--- src/rtl/thistle_core_p.sv ---
// thistle_core_p: parametrised single-accumulator multi-cycle core.
// Internal word-addressed memory with a synchronous read port, an
// auto-incrementing program loader, zero/carry flags with conditional jumps,
// and ready/valid handshaked input and output channels.
module thistle_core_p #(
   parameter int DATA_W = 8,
   parameter int ADDR_W = 4
) (
   input  logic              sys_clk,
   input  logic              rst,
   input  logic              program_mode,
   input  logic              pm_addr_we,
   input  logic [ADDR_W-1:0] pm_address,
   input  logic              pm_data_we,
   input  logic [DATA_W-1:0] pm_data,
   input  logic [DATA_W-1:0] in_data,
   input  logic              in_valid,
   output logic              in_ready,
   output logic [DATA_W-1:0] out_data,
   output logic              out_valid,
   input  logic              out_ready,
   output logic              halted,
   output logic [ADDR_W-1:0] pc,
   output logic [DATA_W-1:0] acc
);

   localparam int DEPTH = 1 << ADDR_W;

   localparam logic [2:0] S_FETCH  = 3'd0;
   localparam logic [2:0] S_DECODE = 3'd1;
   localparam logic [2:0] S_EXEC   = 3'd2;
   localparam logic [2:0] S_MEM    = 3'd3;
   localparam logic [2:0] S_OUTW   = 3'd4;
   localparam logic [2:0] S_INW    = 3'd5;
   localparam logic [2:0] S_HALT   = 3'd6;
   localparam logic [2:0] S_PROG   = 3'd7;

   localparam logic [3:0] OP_LDA = 4'd1;
   localparam logic [3:0] OP_ADD = 4'd2;
   localparam logic [3:0] OP_SUB = 4'd3;
   localparam logic [3:0] OP_STA = 4'd4;
   localparam logic [3:0] OP_LDI = 4'd5;
   localparam logic [3:0] OP_JMP = 4'd6;
   localparam logic [3:0] OP_JC  = 4'd7;
   localparam logic [3:0] OP_JZ  = 4'd8;
   localparam logic [3:0] OP_OUT = 4'd9;
   localparam logic [3:0] OP_IN  = 4'd10;
   localparam logic [3:0] OP_HLT = 4'd15;

   logic [2:0]        state_r;
   logic [3:0]        ir_op_r;
   logic [ADDR_W-1:0] ir_arg_r;
   logic              carry_r;
   logic              zero_r;
   logic [ADDR_W-1:0] ptr_r;
   logic [DATA_W-1:0] mem_r [DEPTH];
   logic [DATA_W-1:0] rdata_r;

   logic [ADDR_W-1:0] raddr_s;
   logic [ADDR_W-1:0] waddr_s;
   logic [DATA_W-1:0] wdata_s;
   logic              we_s;
   logic [DATA_W:0]   sum_s;
   logic [DATA_W:0]   diff_s;
   logic [DATA_W-1:0] imm_s;

   // ALU results; the extra top bit is carry out (ADD) or borrow (SUB).
   always_comb begin
      sum_s  = {1'b0, acc} + {1'b0, rdata_r};
      diff_s = {1'b0, acc} - {1'b0, rdata_r};
      imm_s  = {{(DATA_W-ADDR_W){1'b0}}, ir_arg_r};
   end

   // Memory port steering: operand address in EXEC, pc otherwise; writes from STA or the loader.
   always_comb begin
      we_s    = 1'b0;
      waddr_s = ptr_r;
      wdata_s = pm_data;
      if (state_r == S_EXEC) begin
         raddr_s = ir_arg_r;
      end else begin
         raddr_s = pc;
      end
      if (!program_mode && (state_r == S_EXEC) && (ir_op_r == OP_STA)) begin
         we_s    = 1'b1;
         waddr_s = ir_arg_r;
         wdata_s = acc;
      end else if (program_mode && (state_r == S_PROG) && pm_data_we) begin
         we_s = 1'b1;
         if (pm_addr_we) begin
            waddr_s = pm_address;
         end else begin
            waddr_s = ptr_r;
         end
      end else begin
         we_s = 1'b0;
      end
   end

   // Word memory with synchronous read; contents survive reset.
   always_ff @(posedge sys_clk) begin
      if (we_s) begin
         mem_r[waddr_s] <= wdata_s;
      end
      rdata_r <= mem_r[raddr_s];
   end

   // Control sequencer, datapath registers and handshake outputs.
   always_ff @(posedge sys_clk or negedge rst) begin
      if (!rst) begin
         state_r   <= S_FETCH;
         pc        <= {ADDR_W{1'b0}};
         acc       <= {DATA_W{1'b0}};
         ir_op_r   <= 4'd0;
         ir_arg_r  <= {ADDR_W{1'b0}};
         carry_r   <= 1'b0;
         zero_r    <= 1'b0;
         ptr_r     <= {ADDR_W{1'b0}};
         out_data  <= {DATA_W{1'b0}};
         out_valid <= 1'b0;
         in_ready  <= 1'b0;
         halted    <= 1'b0;
      end else if (program_mode) begin
         // Loader owns the core; any instruction in flight is abandoned.
         state_r   <= S_PROG;
         out_valid <= 1'b0;
         in_ready  <= 1'b0;
         halted    <= 1'b0;
         if (state_r == S_PROG) begin
            if (pm_data_we) begin
               ptr_r <= waddr_s + ADDR_W'(1'b1);
            end else if (pm_addr_we) begin
               ptr_r <= pm_address;
            end
         end
      end else begin
         case (state_r)
            S_FETCH: begin
               state_r <= S_DECODE;
            end
            S_DECODE: begin
               ir_op_r  <= rdata_r[DATA_W-1:DATA_W-4];
               ir_arg_r <= rdata_r[ADDR_W-1:0];
               pc       <= pc + ADDR_W'(1'b1);
               state_r  <= S_EXEC;
            end
            S_EXEC: begin
               state_r <= S_FETCH;
               case (ir_op_r)
                  OP_LDA, OP_ADD, OP_SUB: state_r <= S_MEM;
                  OP_LDI: begin
                     acc    <= imm_s;
                     zero_r <= (imm_s == {DATA_W{1'b0}});
                  end
                  OP_JMP: pc <= ir_arg_r;
                  OP_JC:  if (carry_r) pc <= ir_arg_r;
                  OP_JZ:  if (zero_r) pc <= ir_arg_r;
                  OP_OUT: begin
                     out_data  <= acc;
                     out_valid <= 1'b1;
                     state_r   <= S_OUTW;
                  end
                  OP_IN: begin
                     in_ready <= 1'b1;
                     state_r  <= S_INW;
                  end
                  OP_HLT: begin
                     halted  <= 1'b1;
                     state_r <= S_HALT;
                  end
                  default: state_r <= S_FETCH;
               endcase
            end
            S_MEM: begin
               state_r <= S_FETCH;
               case (ir_op_r)
                  OP_LDA: begin
                     acc    <= rdata_r;
                     zero_r <= (rdata_r == {DATA_W{1'b0}});
                  end
                  OP_ADD: begin
                     acc     <= sum_s[DATA_W-1:0];
                     carry_r <= sum_s[DATA_W];
                     zero_r  <= (sum_s[DATA_W-1:0] == {DATA_W{1'b0}});
                  end
                  OP_SUB: begin
                     acc     <= diff_s[DATA_W-1:0];
                     carry_r <= ~diff_s[DATA_W];
                     zero_r  <= (diff_s[DATA_W-1:0] == {DATA_W{1'b0}});
                  end
                  default: state_r <= S_FETCH;
               endcase
            end
            S_OUTW: begin
               if (out_ready) begin
                  out_valid <= 1'b0;
                  state_r   <= S_FETCH;
               end
            end
            S_INW: begin
               if (in_valid) begin
                  acc      <= in_data;
                  zero_r   <= (in_data == {DATA_W{1'b0}});
                  in_ready <= 1'b0;
                  state_r  <= S_FETCH;
               end
            end
            S_HALT: begin
               state_r <= S_HALT;
            end
            S_PROG: begin
               // Leaving the loader restarts execution from a clean state.
               pc      <= {ADDR_W{1'b0}};
               acc     <= {DATA_W{1'b0}};
               carry_r <= 1'b0;
               zero_r  <= 1'b0;
               state_r <= S_FETCH;
            end
            default: state_r <= S_FETCH;
         endcase
      end
   end

endmodule

--- config.mk ---
export PLATFORM = ihp-sg13g2
export DESIGN_NAME = thistle_core_p
export DESIGN_NICKNAME = d
export VERILOG_FILES = /design/src/rtl/thistle_core_p.sv
export SDC_FILE = /design/constraint.sdc
export NUM_CORES = 1
export LEC_CHECK = 0
export BUFFER_PORTS_ARGS = -buffer_cell sg13g2_buf_2
export CAP_MARGIN = 20
export CORE_ASPECT_RATIO = 1.25
export CORE_MARGIN = 22
export CORE_UTILIZATION = 40
export DETAILED_ROUTE_END_ITERATION = 10
export REMOVE_ABC_BUFFERS = 1
export SLEW_MARGIN = 20
export SYNTH_ARGS = -nofsm -noshare
export SYNTH_HDL_FRONTEND = slang
export SYNTH_SLANG_ARGS = --single-unit
--- constraint.sdc ---
create_clock -name sys_clk -period 1.5 [get_ports sys_clk]
set_input_delay 0.3 -clock sys_clk [delete_from_list [all_inputs] [get_ports sys_clk]]
set_output_delay 0.3 -clock sys_clk [all_outputs]
set_load 0.01 [all_outputs]
# Word-level counts from Yosys, hierarchy flattened
# Memories as Yosys holds them, arrays and structs flattened. A register that Yosys moved wholly into a read port is not among the register bits.
# Index checks and enable logic that the tools add are counted.
[totals]
register_bits = 40
latchBits = 0
mem_bits_rw = 128
romBits = 0
in_bits = 27
out_inout_bits = 23
word_cells = 118
mem_count = 1
[classes]
addsub = 4
n_mul = 0
n_div = 0
order_cmp = 0
n_eq_ne = 29
shifts = 0
mux = 40
bitwise_logic = 2
n_reduce_logical = 30
[mem_list]
columns = ["memory", "words", "word_bits", "rd", "rd_clocked_by_memory_dff", "wr", "line_no", "source"]
rows = [
  ["mem_r", 16, 8, 1, 1, 1, "56", "logic [DATA_W-1:0] mem_r [DEPTH];"],
]
[op_table]
columns = ["operator", "count"]
rows = [
  ["8-bit logical NOT", 5],
  ["8-bit case mux with 4 select lines", 1],
  ["4-bit 2-to-1 mux", 7],
  ["8-bit 2-to-1 mux", 3],
  ["4-bit case mux with 3 select lines", 2],
  ["8-bit case mux with 3 select lines", 1],
  ["3-bit case mux with 7 select lines", 1],
  ["4-bit by 3-bit == test with 1-bit output, second input constant", 4],
  ["4-bit == test, second input constant", 4],
  ["1-bit 2-to-1 mux", 15],
  ["3-bit inequality test, second input constant", 5],
  ["3-bit == test, second input constant", 4],
  ["3-bit case mux with 4 select lines", 1],
  ["3-bit AND reduction", 4],
  ["5-bit AND reduction", 2],
  ["8-bit by 8-bit adder with 9-bit output", 1],
  ["3-bit 2-to-1 mux", 3],
  ["3-bit nonzero test", 3],
  ["8-bit by 8-bit subtractor with 9-bit output", 1],
  ["4-bit by 1-bit adder with 4-bit output, second input constant", 2],
  ["4-bit by 2-bit == test with 1-bit output, second input constant", 2],
  ["1-bit case mux with 2 select lines", 4],
  ["2-bit AND reduction", 4],
  ["3-bit by 2-bit == test with 1-bit output, second input constant", 2],
  ["other kinds (17)", 24],
]

# Depth between registers and ports, before layout
[logic_depth]
ltp_word = 7
depth_mapped = 11
ltp_nobuf = 7

# Least setup slack after synthesis
# OpenSTA, ideal clock, no wires.
[synth_path]
path_kind = "input -> register"
start = "in program_mode"
end = "mem mem_r[5][0]"
setup_ns = 0.118
arrival_ns = 1.479
required_ns = 1.382
slack_ns = -0.097
path_stages = 11
n_path_buf = 4
path_cell_list = "buf_4 > nand4_1 > buf_2 > nor2_2 > mux2_1 > a21oi_2 > and2_1 > buf_4 > nand2_2 > buf_4 > mux2_1"
[synth_between]
elab_chain_cells = 6
word_cells_on_any_way = 12
cone_classes = "7 x mux; 5 x reduce/logical"
[synth_rtl]
columns = ["element", "line_no", "source"]
rows = [
  ["start: declaration", "11", "input logic program_mode,"],
  ["1-bit logical AND or 1-bit logical NOT (tied branches)", "88, 84", ""],
  ["1-bit logical AND, on equally long branches", "88, 84", ""],
  ["1-bit 2-to-1 mux or 1-bit logical AND (tied branches)", "88, 84", ""],
  ["1-bit 2-to-1 mux", "84", "if (!program_mode && (state_r == S_EXEC) && (ir_op_r == OP_STA)) begin"],
  ["1-bit 2-to-1 mux", "102", "if (we_s) begin"],
  ["1-bit 2-to-1 mux (implied by the code)", "103", "mem_r[waddr_s] <= wdata_s;"],
  ["end: declaration", "56", ""],
]
# Parallel ways exist; a longest one is shown, timed or not.

# Worst setup path in the final report
[layout_path]
start = "reg state_r[1]"
end = "mem mem_r[8][7]"
[layout_between]
elab_chain_cells = 7
word_cells_on_any_way = 13
cone_classes = "2 x eq/ne; 7 x mux; 4 x reduce/logical"
[layout_rtl]
columns = ["element", "line_no", "source"]
rows = [
  ["start: declaration", "50", "logic [2:0] state_r;"],
  ["start signal: assignment", "111", "state_r <= S_FETCH;"],
  ["start signal: assignment", "125", "state_r <= S_PROG;"],
  ["start signal: assignment", "139", "state_r <= S_DECODE;"],
  ["3-bit == test", "88", "end else if (program_mode && (state_r == S_PROG) && pm_data_we) begin"],
  ["1-bit logical AND (2 in a row)", "88", ""],
  ["1-bit 2-to-1 mux", "88", ""],
  ["1-bit 2-to-1 mux", "84", ""],
  ["1-bit 2-to-1 mux", "102", ""],
  ["1-bit 2-to-1 mux (implied by the code)", "103", ""],
]
# Parallel ways exist; a longest one is shown, timed or not.

==> results.sh <==
export IMPL_status="complete, but fails checks"
export IMPL_violations="fanout limit, setup timing"
export IMPL_cts_buffer_depth=3
export IMPL_ioPinCount=50
export IMPL_drive_gt1_share_pct=19.7
export IMPL_taps=0
export IMPL_first_global_vias=7864
export IMPL_dr_wl_metal4_um=1330
export IMPL_ys_warn_count=1
export IMPL_fmax_mhz=656
export IMPL_worstHoldPathType="in -> async"
export IMPL_skew_ps=13.0
export IMPL_crit_path_end_kind="flop"
export IMPL_arrival_ps=1780
export IMPL_timing_final_ws_setup_ps=-25.2
export IMPL_fillers=2363
export IMPL_yosysUniqueCellTypes=37
export IMPL_ys_ff_latch=176
export IMPL_cts_tree="built"
export IMPL_setup_viol=31
export IMPL_initial_utilization_pct=40.6
export IMPL_synthCells=887
export IMPL_rrSetupSlack_ps=-30
export IMPL_drv_fanout=1
export IMPL_synth_seq_area_share_pct=48.0
export IMPL_num_vias=7720
export IMPL_die_area_mm2=0.0657
export IMPL_max_slew_margin_pct=87.1
export IMPL_post_drt_via_cell_ratio=6.17
export IMPL_start_kind="flop"
export IMPL_dpl_hpwl_um=27500
export IMPL_cts_buffers=49
export IMPL_synth_area_mm2=0.0180
export IMPL_final_nets=1264
export IMPL_r2r_start="state_r[1]"
export IMPL_slew_viol_final=0
export IMPL_grt_pass1_wl_um=54700
export IMPL_coreArea_mm2=0.0443
export IMPL_dr_wl_metal3_um=15000
export IMPL_syn_area_per_cell_um2=20.3
export IMPL_diodes=0
export IMPL_power_per_cell_area_mw_per_mm2=832
export IMPL_critPathKind="reg -> reg"
export IMPL_rsz0062_at_grt="yes"
export IMPL_final_setup_tns_ps=-380
export IMPL_grt_max_degree=17
export IMPL_drcViolationCount=0
export IMPL_area_delta_synth_final_pct=26.2
export IMPL_cts_root_buf="buf_8"
export IMPL_overflow=0
export IMPL_ant_nets=0
export IMPL_drt_iter0_drc=410
export IMPL_routed_wl_um=35900
export IMPL_finalHoldWorstSlack_ps=148
export IMPL_r2r_end="mem_r[8][7]"
export IMPL_antenna_found_initial=0
export IMPL_fin_area_mm2=0.0227
export IMPL_die_w_um=234
export IMPL_ff2ff_path_depth=10
export IMPL_groute_usage_overall_pct=7.17
export IMPL_path_max_fanout=8
export IMPL_leakage_nw=1520
export IMPL_ctsHtreeMaxLevel=5
export IMPL_top_layer="Metal4"
export IMPL_firstDrtPassIters=4
export IMPL_cap_violations=0
export IMPL_cp_required_ps=1750
export IMPL_rows=62
export IMPL_hold_viol=0
export IMPL_dpl_cell_area_mm2=0.0205
export IMPL_wl_per_cell_um=28.7
export IMPL_ir_drop_mv=9.51
export IMPL_place_congestion=0.537
export IMPL_clk_pin_slew_ps=30
export IMPL_period_needed_ps=1530
export IMPL_max_slew_worst_pin_slew_ps=324
export IMPL_cts_sinks=176
export IMPL_die_y_um=281
export IMPL_port_buffers=49
export IMPL_insertion_delay_ps=380
export IMPL_total_power_mw=18.9
export IMPL_wl_metal2_um=19600
export IMPL_period_share_pct=102
[synthesized netlist by cell type]
master | instances | area, um^2
nand3b_1 | 6 | 76.2
nor2b_2 | 2 | 25.4
buf_4 | 23 | 334
buf_2 | 25 | 227
or3_1 | 5 | 63.5
nor2_2 | 4 | 43.5
nor4_2 | 1 | 21.8
a21oi_1 | 32 | 290
a22oi_1 | 13 | 141
and4_1 | 7 | 102
nand2_2 | 3 | 32.7
dfrbpq_1 | 176 | 8620
buf_1 | 46 | 334
nand3_1 | 19 | 172
buf_8 | 5 | 118
xnor2_1 | 8 | 116
nand2b_1 | 19 | 172
or2_1 | 9 | 81.6
nor2b_1 | 17 | 154
nor2_1 | 51 | 370
a21oi_2 | 2 | 29.0
nand2_1 | 37 | 269
or4_1 | 3 | 43.5
nor3_1 | 24 | 218
a221oi_1 | 15 | 218
mux4_1 | 40 | 1520
mux2_1 | 160 | 2900
o21ai_1 | 53 | 481
and3_1 | 4 | 50.8
xor2_1 | 7 | 102
nor4_1 | 11 | 120
nand2b_2 | 2 | 29.0
tiehi | 1 | 7.26
inv_1 | 21 | 114
nand4_1 | 9 | 98.0
and2_1 | 18 | 163
a21o_1 | 9 | 114
[critical path: stages, from the launching register on]
cell,delay (ps)
dfrbpq_2,200
buf_1,90
and4_1,190
buf_1,90
nand2_1,60
o21ai_1,210
nand2_2,120
buf_1,100
or2_1,120
buf_8,100
mux2_1,130
[cells by family after synthesis]
family,count (synthesis),share of synthesized area [%]
AO/OA/AOI/OAI,124,7.08
XOR/XNOR,15,1.21
buffers and inverters,120,6.27
flip-flops,176,48.0
multiplexers,200,24.6
other,1,0.0404
AND/OR/NAND/NOR,251,12.8
[metal layers]
metal / GRT usage, % / vias to the layer above
Metal1: - / 3930
Metal2: 18.6 / 3590
Metal3: 10.8 / 200
Metal4: 0.138 / 0
Metal5: 0 / -
[how the worst max path moves through the flow]
| stage | to | cells after the start | start | slack [ps] |
|---|---|---|---|---|
| floorplan | rdata_r[0] | 5 | state_r[2] | -1230 |
| global placement | mem_r[9][1] | 11 | program_mode | -210 |
| detailed placement | mem_r[9][1] | 10 | program_mode | -210 |
| CTS | mem_r[9][5] | 9 | ir_op_r[1] | -70 |
| global route | mem_r[11][5] | 12 | ir_op_r[0] | -120 |
| finish | mem_r[8][7] | 10 | state_r[1] | -30 |
[area by class of cell]
type                    count  area (um^2)  area share [%]
inverters                  21          116           0.512
flip-flops and latches    176         8640            38.1
tie cells                 136          987            4.35
clock inverters            16         87.1           0.384
multi-input cells         590         8370            36.9
clock buffers              49         1500            6.63
repair buffers            263         2990            13.2
[registers in the layout, summed over array words and instances (netlist names)]
| name | flops |
|---|---|
| ir_op_r | 4 |
| out_data | 8 |
| acc | 8 |
| carry_r | 1 |
| ir_arg_r | 4 |
| pc | 4 |
| out_valid | 1 |
| mem_r | 128 |
| state_r | 3 |
| ptr_r | 4 |
| halted | 1 |
| zero_r | 1 |
| rdata_r | 8 |
| in_ready | 1 |
[per-stage QoR]
stage	setup slack (ps)	instances	util, %
after global routing	-122	1251	51.2
after CTS	-67.7	1230	50.1
after floorplan	-1230	923	-
after global placement	-206	1158	46.2
final	-25.2	1251	51.2
after detailed placement	-211	1158	46.2
[repair_timing]
action	4_1_cts	5_1_grt
gates cloned	0	0
endpoints found under the setup margin	140	158
gates resized for setup	19	63
hold buffers	0	0
pin swaps	12	42
setup buffers	7	22
hold endpoints to repair	0	0
[where the power goes]
group          switching [mW]  total, mW  internal (mW)
registers               0.560       8.54           7.98
logic                    2.47       5.59           3.13
clock network            1.55       4.75           3.20
[layout by cell type (no fill, tap or decap), types with 10 or more instances in the layout]
| master | Yosys | final |
|---|---|---|
| nor3_1 | 24 | 20 |
| buf_8 | 5 | 75 |
| a22oi_1 | 13 | 13 |
| tiehi | 1 | 136 |
| o21ai_1 | 53 | 53 |
| buf_1 | 46 | 119 |
| dfrbpq_2 | 0 | 10 |
| buf_4 | 23 | 12 |
| nor2_2 | 4 | 12 |
| nor2_1 | 51 | 43 |
| mux4_1 | 40 | 40 |
| buf_2 | 25 | 86 |
| inv_1 | 21 | 36 |
| buf_16 | 0 | 20 |
| a221oi_1 | 15 | 15 |
| nor2b_1 | 17 | 15 |
| and2_1 | 18 | 16 |
| mux2_1 | 160 | 159 |
| nand2b_1 | 19 | 15 |
| dfrbpq_1 | 176 | 166 |
| a21oi_1 | 32 | 29 |
| nand3_1 | 19 | 19 |
| nand2_1 | 37 | 36 |
Note: power is estimated with default switching activity, not from simulation.
